`src/rtl/hazard_ctrl_pkg.sv`:
```
// Shared core definitions for the pipeline hazard controller and the forwarding unit.
package hazard_ctrl_pkg;

   typedef enum logic [1:0] {
      RUN      = 2'd0,
      LU_STALL = 2'd1,
      MEM_WAIT = 2'd2,
      HALTED   = 2'd3
   } hazard_state_t;

   localparam logic [4:0] REG_ZERO = 5'd0;

endpackage

```
`src/rtl/hazard_ctrl_detect.sv`:
```
// Load-use compare between the ID sources and the EX destination; also used by forwarding.
module hazard_detect
   import hazard_ctrl_pkg::*;
(
   input  logic [4:0] id_rs1,
   input  logic [4:0] id_rs2,
   input  logic       id_use_rs1,
   input  logic       id_use_rs2,
   input  logic [4:0] ex_rd,
   input  logic       ex_is_load,
   output logic       lu
);

   logic rs1_match;
   logic rs2_match;

   // x0 never carries a value, so a load targeting it cannot create a hazard
   always_comb begin
      rs1_match = id_use_rs1 && (id_rs1 == ex_rd);
      rs2_match = id_use_rs2 && (id_rs2 == ex_rd);
      lu        = ex_is_load && (ex_rd != REG_ZERO) && (rs1_match || rs2_match);
   end

endmodule

```
`src/rtl/hazard_ctrl.sv`:
```
// Hold/flush controller for the PC and the IF/ID, ID/EX and EX/MEM latches of the 5-stage core.
module hazard_ctrl
   import hazard_ctrl_pkg::*;
#(
   parameter int LU_STALL_CYCLES = 1,
   parameter int CNT_W           = 16
) (
   input  logic             clk,
   input  logic             rst,
   input  logic [4:0]       id_rs1,
   input  logic [4:0]       id_rs2,
   input  logic             id_use_rs1,
   input  logic             id_use_rs2,
   input  logic [4:0]       ex_rd,
   input  logic             ex_is_load,
   input  logic             ex_branch_taken,
   input  logic             mem_busy,
   input  logic             halt_req,
   input  logic             resume,
   output logic             pc_we,
   output logic             ifid_hold,
   output logic             idex_hold,
   output logic             exmem_hold,
   output logic             ifid_flush,
   output logic             idex_flush,
   output logic             halted,
   output logic [CNT_W-1:0] stall_cnt
);

   hazard_state_t state;
   hazard_state_t state_n;
   hazard_state_t ret_state;
   hazard_state_t ret_state_n;
   hazard_state_t eff_state;
   logic [1:0]    lu_cnt;
   logic [1:0]    lu_cnt_n;
   logic          lu;

   hazard_detect u_detect (
      .id_rs1     (id_rs1),
      .id_rs2     (id_rs2),
      .id_use_rs1 (id_use_rs1),
      .id_use_rs2 (id_use_rs2),
      .ex_rd      (ex_rd),
      .ex_is_load (ex_is_load),
      .lu         (lu)
   );

   always_ff @(posedge clk) begin
      if (rst) begin
         state     <= RUN;
         ret_state <= RUN;
         lu_cnt    <= 2'd0;
         stall_cnt <= '0;
      end else begin
         state     <= state_n;
         ret_state <= ret_state_n;
         lu_cnt    <= lu_cnt_n;
         if (!pc_we && (stall_cnt != {CNT_W{1'b1}})) begin
            stall_cnt <= stall_cnt + 1'b1;
         end
      end
   end

   // MEM_WAIT is transparent once memory is ready: that cycle acts as the interrupted state
   always_comb begin
      eff_state   = (state == MEM_WAIT) ? ret_state : state;
      state_n     = eff_state;
      ret_state_n = ret_state;
      lu_cnt_n    = lu_cnt;
      pc_we       = 1'b1;
      ifid_hold   = 1'b0;
      idex_hold   = 1'b0;
      exmem_hold  = 1'b0;
      ifid_flush  = 1'b0;
      idex_flush  = 1'b0;
      halted      = 1'b0;

      if (rst) begin
         pc_we      = 1'b0;
         ifid_flush = 1'b1;
         idex_flush = 1'b1;
         state_n    = RUN;
      end else if (mem_busy) begin
         pc_we      = 1'b0;
         ifid_hold  = 1'b1;
         idex_hold  = 1'b1;
         exmem_hold = 1'b1;
         halted     = (state == HALTED);
         state_n    = state;
         if ((state != HALTED) && (state != MEM_WAIT)) begin
            state_n     = MEM_WAIT;
            ret_state_n = state;
         end
      end else begin
         case (eff_state)
            RUN: begin
               if (ex_branch_taken) begin
                  ifid_flush = 1'b1;
                  idex_flush = 1'b1;
                  state_n    = halt_req ? HALTED : RUN;
               end else if (lu) begin
                  pc_we      = 1'b0;
                  ifid_hold  = 1'b1;
                  idex_flush = 1'b1;
                  if (LU_STALL_CYCLES > 1) begin
                     state_n  = LU_STALL;
                     lu_cnt_n = 2'(LU_STALL_CYCLES - 1);
                  end else begin
                     state_n = RUN;
                  end
               end else if (halt_req) begin
                  state_n = HALTED;
               end else begin
                  state_n = RUN;
               end
            end
            LU_STALL: begin
               if (ex_branch_taken) begin
                  ifid_flush = 1'b1;
                  idex_flush = 1'b1;
                  lu_cnt_n   = 2'd0;
                  state_n    = RUN;
               end else begin
                  pc_we      = 1'b0;
                  ifid_hold  = 1'b1;
                  idex_flush = 1'b1;
                  lu_cnt_n   = lu_cnt - 2'd1;
                  if (lu_cnt <= 2'd1) begin
                     state_n = RUN;
                  end
               end
            end
            HALTED: begin
               pc_we      = 1'b0;
               ifid_flush = 1'b1;
               idex_flush = 1'b1;
               halted     = 1'b1;
               if (resume) begin
                  state_n = RUN;
               end
            end
            default: begin
               state_n = RUN;
            end
         endcase
      end
   end

endmodule

```
`config.mk`:
```
export PLATFORM = ihp-sg13g2
export DESIGN_NAME = hazard_ctrl
export DESIGN_NICKNAME = d
export VERILOG_FILES = /design/src/rtl/hazard_ctrl_pkg.sv /design/src/rtl/hazard_ctrl_detect.sv /design/src/rtl/hazard_ctrl.sv
export SDC_FILE = /design/constraint.sdc
export NUM_CORES = 1
export LEC_CHECK = 0
export ABC_AREA = 1
export BUFFER_PORTS_ARGS = -buffer_cell sg13g2_buf_1
export CAP_MARGIN = 0
export CORE_UTILIZATION = 53
export DETAILED_ROUTE_END_ITERATION = 12
export GPL_TIMING_DRIVEN = 0
export MAX_ROUTING_LAYER = Metal4
export PLACE_DENSITY = 0.93
export RECOVER_POWER = 25
export SLEW_MARGIN = 20
export SYNTH_ARGS = -nofsm -noshare
export SYNTH_HDL_FRONTEND = slang
export SYNTH_SLANG_ARGS = --single-unit
```
`constraint.sdc`:
```
create_clock -name clk -period 2.25 [get_ports clk]
set_clock_uncertainty 0.15 [all_clocks]
set_input_delay 0.5625 -clock clk [delete_from_list [all_inputs] [get_ports clk]]
set_output_delay 0.5625 -clock clk [all_outputs]
set_load 0.01 [all_outputs]
```
==> qor.txt, run 1 <==
Status - completed
Slack of the worst reg-to-reg path - 180 ps
DRC Markers - 0
DR vias/cell - 5.27
Ant diodes - 0
DP Area - 0.00319 sq mm
Synthesized area - 0.00268 sq mm
Largest net degree at the start of global routing - 9
Core Box Area - 0.00480 sq mm
Final #Nets - 308
Synth cell count leaders - nand2_1 (30), inv_1 (28), a21oi_1 (27)
CP delay by family, top - simple AND/OR/NAND/NOR gates
IO Port Bufs - 46
Top post-synthesis cells by area - dfrbpq_1 (40%), a21oi_1 (9.2%), nand2_1 (8.1%), nor2_1 (6.2%), inv_1 (5.7%)
Net Switching - 0.148 mW
Mapped Cells - 203
Avg Inst Size Synth - 13.2 sq um
Max frequency - 462 MHz
Pwr dens - 245 mW/mm^2
WP data arrival - 1450 ps
Critical Path Start Type - primary input
Placer Congestion - 0.580
Max VDD drop - 2.58 mV
First-pass GRT wire length - 8860 microns
Hold/Removal Path Class - reg -> reg
Area of the die - 0.0112 sq mm
Worst stage delay on the critical path - 130 ps
Crit path cell chain - buf_1, xor2_1, nor3_2, nand4_1, nand2_2, nand4_1, buf_2, a21oi_2, buf_2
Post-route minimum period - 2160 ps
Leak pwr - 106 nW
Drt initial violations - 53
Share of cells above drive strength 1 - 10.2%
R2r startpoint - stall_cnt[0]
Combinational group share of total power - 11.6%
Initial Util - 55.7%
Predominant post-synthesis flop cell - dfrbpq_1
# IOs - 47
Max-slew headroom - 90.3%
Metal4 WL - 217 microns
Wl on Metal2 - 3090 microns
Initial antenna violation count - 0
Launch point of the critical path - ex_rd[0]
Slew Viols, Final - 0
Post-layout util - 69.2%
Stages on worst setup path - 9
H-tree Lvls - 2
Total GRT Usage - 9.87%
Clk slew on worst S/H paths - 40 ps
# setup viols final - 0
Routed length per placed instance - 19.1 microns
# Taps - 0
CTS max path bufs - 2
Crit Path Category - in -> out
Pint - 0.667 mW
Root Buffer - buf_4
Vias in the first global route - 1506
# rows - 18
Fill count - 250
Reg-to-reg endpoint - stall_cnt[5]
P&R area growth vs syn - 24.2%
Clock power share - 20.6%
DR pass1 iterations - 4
Final ANT Viol Nets - 0
Post-synth cell types - 26
Leading area contributor after synthesis - dfrbpq_1
Critical Path Sink - ifid_hold
Via count - 1496
CTS tree - done
Clock sinks - 22
YS warnings - 1
Critical path fanouts, max - 3
Die width - 106 microns
Worst Setup End Kind - output pin
Sw frac - 18.1%
Final-report hold violation count - 0
Metal3 wire length - 2130 microns
Overall power - 0.815 mW
Pins over their fanout limit - 0
CTS Buf Count - 5
Sequential share of power - 67.7%
DRT Wirelength - 5440 microns
Hold Slack - 129 ps
HPWL after detailed placement - 4490 microns
Final instance area - 0.00332 sq mm
#FFs+latches synth - 22
Post-synth top area share - 40.3%
Fin crit share - 96.1%
Global route overflow - 0
Transition time at the pin with the least slew margin - 244 ps
Slowest stage cell, crit path - nand4_1
R2r worst-path depth - 12
CP required - 1540 ps
Fin Setup TNS - 0 ps
Clock Latency Late Sink - 190 ps
Top-count cell post-synth - nand2_1
Worst path bufs/invs - 3
Maxcap violations - 0
Sequential-to-total area share from yosys stat - 40.3%
Chip height - 106 microns
## area by class of cell
| class | count | area (sq um) | share of cell area [%] |
|---|---|---|---|
| Tie cell | 22 | 160 | 4.80 |
| Timing Repair Buffer | 53 | 392 | 11.8 |
| Sequential cell | 22 | 1080 | 32.4 |
| Buffer | 6 | 90.7 | 2.73 |
| Multi-Input combinational cell | 145 | 1360 | 40.8 |
| Clock inverter | 2 | 10.9 | 0.328 |
| Clock buffer | 5 | 72.6 | 2.18 |
| Inverter | 29 | 165 | 4.97 |
## registers in the layout (all words and copies together) (netlist names)
name,cells
state,2
lu_cnt,2
ret_state,2
stall_cnt,16
## routing by layer
| layer | global-route usage, % | vias to the layer above | part of all wire (%) |
|---|---|---|---|
| Metal1 | - | 805 | - |
| Metal2 | 19.9 | 656 | 57 |
| Metal3 | 9.76 | 35 | 39 |
| Metal4 | 0 | 0 | 4.0 |
| Metal5 | - | - | 0 |
## worst min-delay path: cells and delay by family (launching register included)
kind | cells | cell delay [ps]
flip-flops | 1 | 180
buffers and inverters | 1 | 30
AND/OR/NAND/NOR | 1 | 30
## power by group through the flow
stage                     Clock [mW]  Sequential (mW)  Combinational (mW)
final                          0.168            0.552              0.0948
after CTS                      0.175            0.551              0.0917
after global routing           0.192            0.552               0.107
after global placement             0            0.558              0.0866
after floorplan                    0            0.559              0.0555
after detailed placement           0            0.558              0.0908
## through the flow
step	instances	setup WS [ps]
6_report	284	86.9
5_1_grt	284	-15.2
4_1_cts	282	18.8
3_5_place_dp	274	-78.4
3_3_place_gp	270	-65.5
2_1_floorplan	224	277
## cells by family (layout without fill, tap and decap cells)
kind of cell	count (synthesis)	count (layout)	share of synthesized area, %
xor+xnor	10	10	5.42
buf+inv	35	95	9.97
other cells	1	22	0.271
simple gates	103	103	33.0
flops	22	22	40.3
compound gates	32	32	11.1
## cell usage in the layout (no fill, tap or decap), drive strengths merged
| cell type | synthesis | routed |
|---|---|---|
| nor4 | 2 | 2 |
| buf | 6 | 64 |
| a21oi | 28 | 28 |
| nand3 | 14 | 14 |
| nand2 | 32 | 32 |
| tiehi | 1 | 22 |
| nor3 | 11 | 11 |
| and2 | 2 | 2 |
| xor2 | 4 | 4 |
| nand4 | 3 | 3 |
| nor2 | 23 | 23 |
| o21ai | 4 | 4 |
| inv | 29 | 31 |
| dfrbpq | 22 | 22 |
| xnor2 | 6 | 6 |
| nor2b | 12 | 12 |
| nand2b | 4 | 4 |
## repair_timing
item	4_1_cts	5_1_grt
gates resized for setup	1	11
pin swaps	0	3
setup endpoints to repair	1	3
setup buffers	1	2
hold buffers	0	0
## how the worst min path moves through the flow
stage	startpoint	to	slack, ps	cells past startpoint
after floorplan	ret_state[1]	ret_state[1]	110	2
after global placement	ret_state[1]	ret_state[1]	120	2
after detailed placement	ret_state[1]	ret_state[1]	120	2
after CTS	ret_state[1]	ret_state[1]	130	2
after global routing	ret_state[1]	ret_state[1]	140	2
final	ret_state[1]	ret_state[1]	130	2
No activity file was read; power rests on OpenSTA's default activity.
==> run 2, diff against run 1 <==
ABC_AREA = default   (was 1)
==> qor.txt, run 2 <==
Status - completed
Max VDD drop - 4.89 mV (+90%)
R2r startpoint - state[0]
Clock power share - 21.6% (+1.0 points)
Reg-to-reg endpoint - stall_cnt[1]
Hold wc startpoint - lu_cnt[0]
Pwr dens - 244 mW/mm^2 (-0.56%)
Sequential share of power - 67.4% (-0.3 points)
Critical Path Start Type - primary input
Slowest stage cell, crit path - nor4_2
CTS Buf Count - 5 (unchanged)
Top post-synthesis cells by area - dfrbpq_1 (41%), a21oi_1 (6.1%), nand3_1 (4.4%), nor2_1 (4.4%), xor2_1 (4.4%)
Placer Congestion - 0.615 (+6.0%)
Clock Latency Late Sink - 190 ps (about the same)
Finished Layout Cells - 270 (-4.9%)
Global route overflow - 0 (unchanged)
Net Switching - 0.147 mW (-0.34%)
Avg Inst Size Synth - 14.3 sq um (+8.5%)
# IOs - 47 (unchanged)
Max FFs per register - 16 (unchanged)
Leading area contributor after synthesis - dfrbpq_1
DRC Markers - 0 (unchanged)
CTS tree - done
Predominant post-synthesis flop cell - dfrbpq_1
Drt initial violations - 97 (+83%)
Most common cell after layout, fill and taps aside - buf_1
Final ANT Viol Nets - 0 (unchanged)
Post-synth top area share - 40.5% (+0.25 points)
WP data arrival - 1470 ps (+20 ps)
Slack of the worst reg-to-reg path - 520 ps (+340 ps)
# setup viols final - 0 (unchanged)
Transition time at the pin with the least slew margin - 286 ps (+42.4 ps)
Hold worst-path end - lu_cnt[0]
Root Buffer - buf_4
Combinational group share of total power - 11.0% (-0.6 points)
Post-synth cell types - 28 (+7.7%)
Synthesized area - 0.00266 sq mm (-0.61%)
Share of cells above drive strength 1 - 4.44% (-5.8 points)
Clk slew on worst S/H paths - 40 ps (about the same)
Total GRT Usage - 10.2% (+0.28 points)
Pins over their fanout limit - 0 (unchanged)
Mapped Cells - 186 (-8.4%)
Hold/Removal Path Class - reg -> reg
Post-route minimum period - 2180 ps (+21.7 ps)
Top-count cell post-synth - dfrbpq_1
Clock sinks - 22 (unchanged)
Post-Place Cells - 260 (-5.1%)
Cts hold-fix bufs - 0 (unchanged)
Largest Register - stall_cnt
DRT Wirelength - 5580 microns (+2.6%)
Vias in the first global route - 1443 (-4.2%)
Final #Nets - 294 (-4.5%)
# Taps - 0 (unchanged)
Chip height - 106 microns (-0.21%)
Final-report hold violation count - 0 (unchanged)
Fin crit share - 97.1% (+0.96 points)
Sw frac - 18.3% (+0.13 points)
Post-layout util - 68.9% (-0.34 points)
Worst Setup End Kind - output pin
Final instance area - 0.00331 sq mm (-0.49%)
Area of the die - 0.0112 sq mm (-0.41%)
Unrepaired setup endpoints after global routing - no
Maxcap violations - 0 (unchanged)
DR pass1 iterations - 4 (unchanged)
Worst stage delay on the critical path - 140 ps (about the same)
Ant diodes - 0 (unchanged)
Core Box Area - 0.00480 sq mm (unchanged)
Crit path cell chain - buf_1, xor2_1, nor4_2, a22oi_1, o21ai_1, a221oi_1, o21ai_1, buf_2
CP dominant cell by count - o21ai_1
Synth cell count leaders - dfrbpq_1 (22), a21oi_1 (18), inv_1 (17)
Pint - 0.659 mW (-1.2%)
Worst hold stages - 2 (unchanged)
IO Port Bufs - 46 (unchanged)
Global Route Metal4 Usage - 0% (unchanged)
Critical path fanouts, max - 3 (unchanged)
Max-slew headroom - 88.6% (-1.7 points)
Via count - 1511 (+1.0%)
H-tree Lvls - 2 (unchanged)
Initial Util - 55.4% (-0.34 points)
Max frequency - 458 MHz (-0.99%)
HPWL after detailed placement - 4460 microns (-0.56%)
Initial antenna violation count - 0 (unchanged)
Sequential-to-total area share from yosys stat - 40.5% (+0.25 points)
DR vias/cell - 5.60 (+6.2%)
# rows - 18 (unchanged)
Leak pwr - 108 nW (+1.7%)
Hold Slack - 175 ps (+45.6 ps)
Fill count - 244 (-2.4%)
Largest net degree at the start of global routing - 9 (unchanged)
First-pass GRT wire length - 9090 microns (+2.6%)
Die width - 106 microns (-0.21%)
DP Area - 0.00320 sq mm (+0.17%)
YS warnings - 1 (unchanged)
Most frequent cells in the layout - buf_1 (59), dfrbpq_1 (22), tiehi (22)
CTS max path bufs - 2 (unchanged)
#FFs+latches synth - 22 (unchanged)
Slew Viols, Final - 0 (unchanged)
Metal2 GRT Util - 20.1% (+0.22 points)
GR peak layer - Metal2
R2r worst-path depth - 10 (-2)
Crit Path Category - in -> out
Metal3 Usage GRT - 10.3% (+0.54 points)
Routed length per placed instance - 20.7 microns (+7.9%)
P&R area growth vs syn - 24.4%
CP required - 1540 ps (about the same)
## run 2: worst max-delay path by stage
stage	startpoint	to	slack, ps	depth (start not counted)
global route	ex_rd[1]	idex_flush	4	8
finish	ex_rd[3]	idex_flush	70	8
CTS	rst	idex_hold	4	8
detailed placement	ex_rd[1]	pc_we	-30	7
global placement	ex_rd[0]	pc_we	-6	7
floorplan	ex_rd[3]	idex_flush	260	6
## run 2: logic make-up after synthesis
group	share of synthesized area, %
xor+xnor	5.46
other cells	0.273
mux	2.73
simple gates	28.3
compound gates	16.9
flops	40.5
buf+inv	5.80
## run 2: metal layers
layer	up-vias	wire length (microns)
Metal1	809	-
Metal2	647	3300
Metal3	55	2050
Metal4	0	218
Metal5	-	0
## run 2: metrics by stage
step	total power, mW	TNS, ps	setup slack (ps)
floorplan	0.601	0	258
global placement	0.629	-5.69	-5.69
detailed placement	0.635	-38.2	-29.0
CTS	0.808	0	3.56
global route	0.836	0	3.94
finish	0.806	0	65.2
## run 2: power groups by stage
stage	registers (mW)	clock network [mW]	logic, mW
after detailed placement	0.550	0	0.0854
final	0.543	0.174	0.0888
after floorplan	0.549	0	0.0519
after global routing	0.543	0.194	0.0985
after CTS	0.543	0.179	0.0869
after global placement	0.549	0	0.0795
## run 2: area by class of cell
type / count / area (sq um) / share of cell area [%]
Buffer: 8 / 61.7 / 1.87
Clock buffer: 5 / 72.6 / 2.19
Clock inverter: 2 / 10.9 / 0.329
Inverter: 17 / 92.5 / 2.80
Multi-Input combinational cell: 138 / 1420 / 43.0
Sequential cell: 22 / 1080 / 32.6
Tie cell: 22 / 160 / 4.83
Timing Repair Buffer: 56 / 412 / 12.5
## run 2: timing repair
action | CTS | global route
setup buffers | 2 | 1
gates resized for setup | 0 | 3
endpoints found under the setup margin | 2 | 3
pin swaps | 2 | 6
## run 2: worst max-delay path, delay by kind of cell
family	cells	cell delay [ps]
compound gates	4	450
buf+inv	2	190
simple gates	1	140
xor+xnor	1	120
==> run 3, diff against run 2 <==
BUFFER_PORTS_ARGS = -buffer_cell sg13g2_buf_2   (was -buffer_cell sg13g2_buf_1)
TNS_END_PERCENT = 1   (was default)
==> qor.txt, run 3 (synthesis results as in run 2) <==
Slowest stage cell, crit path - or4_1
Transition time at the pin with the least slew margin - 309 ps (+23.2 ps)
Global route overflow - 0 (unchanged)
Pwr dens - 235 mW/mm^2 (-3.6%)
DR vias/cell - 5.86 (+4.8%)
Clk slew on worst S/H paths - 50 ps (about the same)
Worst Setup End Kind - output pin
Crit Path Category - in -> out
CP required - 1540 ps (about the same)
Largest Register - stall_cnt
Clock power share - 21.3% (-0.3 points)
Crit path cell chain - buf_8, or4_1, o21ai_1, o21ai_1, a221oi_1, o21ai_1, buf_2
Finished Layout Cells - 278 (+3.0%)
Sequential share of power - 66.1% (-1.3 points)
Most common cell after layout, fill and taps aside - buf_2
First-pass GRT wire length - 9350 microns (+2.8%)
Maxcap violations - 0 (unchanged)
H-tree Lvls - 2 (unchanged)
Slew Viols, Final - 0 (unchanged)
Critical Path Start Type - primary input
# setup viols final - 0 (unchanged)
Fin Setup TNS - 0 ps (unchanged)
Chip height - 106 microns (unchanged)
Fill count - 233 (-4.5%)
Pint - 0.670 mW (+1.7%)
Die width - 106 microns (unchanged)
DRT Wirelength - 6130 microns (+9.9%)
IO Port Bufs - 46 (unchanged)
CTS max path bufs - 2 (unchanged)
Sw frac - 18.3% (+0.054 points)
Max-slew headroom - 87.7% (-0.93 points)
# rows - 18 (unchanged)
Largest net degree at the start of global routing - 9 (unchanged)
Placer Congestion - 0.610 (-0.70%)
CTS Buf Count - 5 (unchanged)
Hold/Removal Path Class - reg -> reg
Area of the die - 0.0112 sq mm (unchanged)
Combinational group share of total power - 12.6% (+1.6 points)
Fin crit share - 98.6% (+1.5 points)
Clock sinks - 22 (unchanged)
Leak pwr - 100 nW (-7.2%)
Core Box Area - 0.00480 sq mm (unchanged)
Total GRT Usage - 10.4% (+0.28 points)
# IOs - 47 (unchanged)
Final ANT Viol Nets - 0 (unchanged)
Unrepaired setup endpoints after global routing - yes
HPWL after detailed placement - 4570 microns (+2.5%)
Critical path fanouts, max - 4 (+1)
# Taps - 0 (unchanged)
Vias in the first global route - 1482 (+2.7%)
Root Buffer - buf_4
DR pass1 iterations - 4 (unchanged)
Post-layout util - 72.8% (+3.9 points)
Max VDD drop - 3.24 mV (-34%)
CP dominant cell by count - o21ai_1
Initial antenna violation count - 0 (unchanged)
Pins over their fanout limit - 0 (unchanged)
WP data arrival - 1510 ps (+40 ps)
Clock Latency Late Sink - 190 ps (about the same)
Via count - 1630 (+7.9%)
Max FFs per register - 16 (unchanged)
CTS tree - done
Initial Util - 55.4% (unchanged)
Max frequency - 451 MHz (-1.6%)
Post-Place Cells - 260 (unchanged)
Drt initial violations - 194 (+100%)
Ant diodes - 0 (unchanged)
Most frequent cells in the layout - buf_2 (36), buf_1 (33), dfrbpq_1 (22), tiehi (22), inv_1 (19)
Overall power - 0.821 mW (+1.8%)
Status - completed
Hold Slack - 185 ps (+10.4 ps)
P&R area growth vs syn - 31.3%
Post-route minimum period - 2220 ps (+34.7 ps)
Share of cells above drive strength 1 - 16.5% (+12 points)
Cts hold-fix bufs - 0 (unchanged)
Worst stage delay on the critical path - 210 ps (+70 ps)
DRC Markers - 0 (unchanged)
Routed length per placed instance - 22.1 microns (+6.8%)
Net Switching - 0.150 mW (+2.1%)
Final-report hold violation count - 0 (unchanged)
Final #Nets - 302 (+2.7%)
run 3: worst max-delay path: cells and delay by family:
| family | cells | cell delay [ps] |
|---|---|---|
| buf+inv | 2 | 160 |
| compound gates | 4 | 580 |
| simple gates | 1 | 210 |
run 3: routing by layer:
metal   track usage [%]  wire [microns]  up-vias
Metal5                -               0        -
Metal4            0.351             303        0
Metal3             9.90            2360       75
Metal2             21.2            3470      728
Metal1                -               -      827
run 3: layout make-up:
cell class | instances | area (sq um) | area share [%]
clock inverters | 2 | 10.9 | 0.312
inverters | 17 | 92.5 | 2.65
plain buffers | 8 | 61.7 | 1.77
flip-flops and latches | 22 | 1080 | 30.9
multi-input cells | 138 | 1420 | 40.7
clock buffers | 5 | 72.6 | 2.08
tie cells | 22 | 160 | 4.57
repair buffers | 64 | 597 | 17.1
run 3: stage by stage:
stage / cell area (sq um) / setup WS [ps]
floorplan: 2810 / 258
global placement: 3230 / 7.07
detailed placement: 3280 / -16.9
CTS: 3370 / -6.56
global route: 3490 / -54.1
finish: 3490 / 30.5
run 3: what timing repair did:
action	in CTS	in global routing
pin swaps	1	9
setup endpoints to repair	2	3
resized for setup	0	6
setup buffers	1	10
gates cloned	0	0
run 3: power groups by stage:
stage	Sequential [mW]	Clock, mW	Combinational [mW]
after global routing	0.543	0.193	0.114
after floorplan	0.549	0	0.0519
after CTS	0.543	0.178	0.0931
after global placement	0.550	0	0.0859
final	0.543	0.174	0.104
after detailed placement	0.550	0	0.0920
run 3: final timing paths:
kind / start / end / slack (ps) / cells past startpoint
worst max-delay path: ex_rd[3] / idex_flush / 30 / 7
worst min-delay path: lu_cnt[1] / state[0] / 190 / 2
worst max register to register: state[0] / stall_cnt[1] / 480 / 10
worst min register to register: lu_cnt[1] / state[0] / 190 / 2
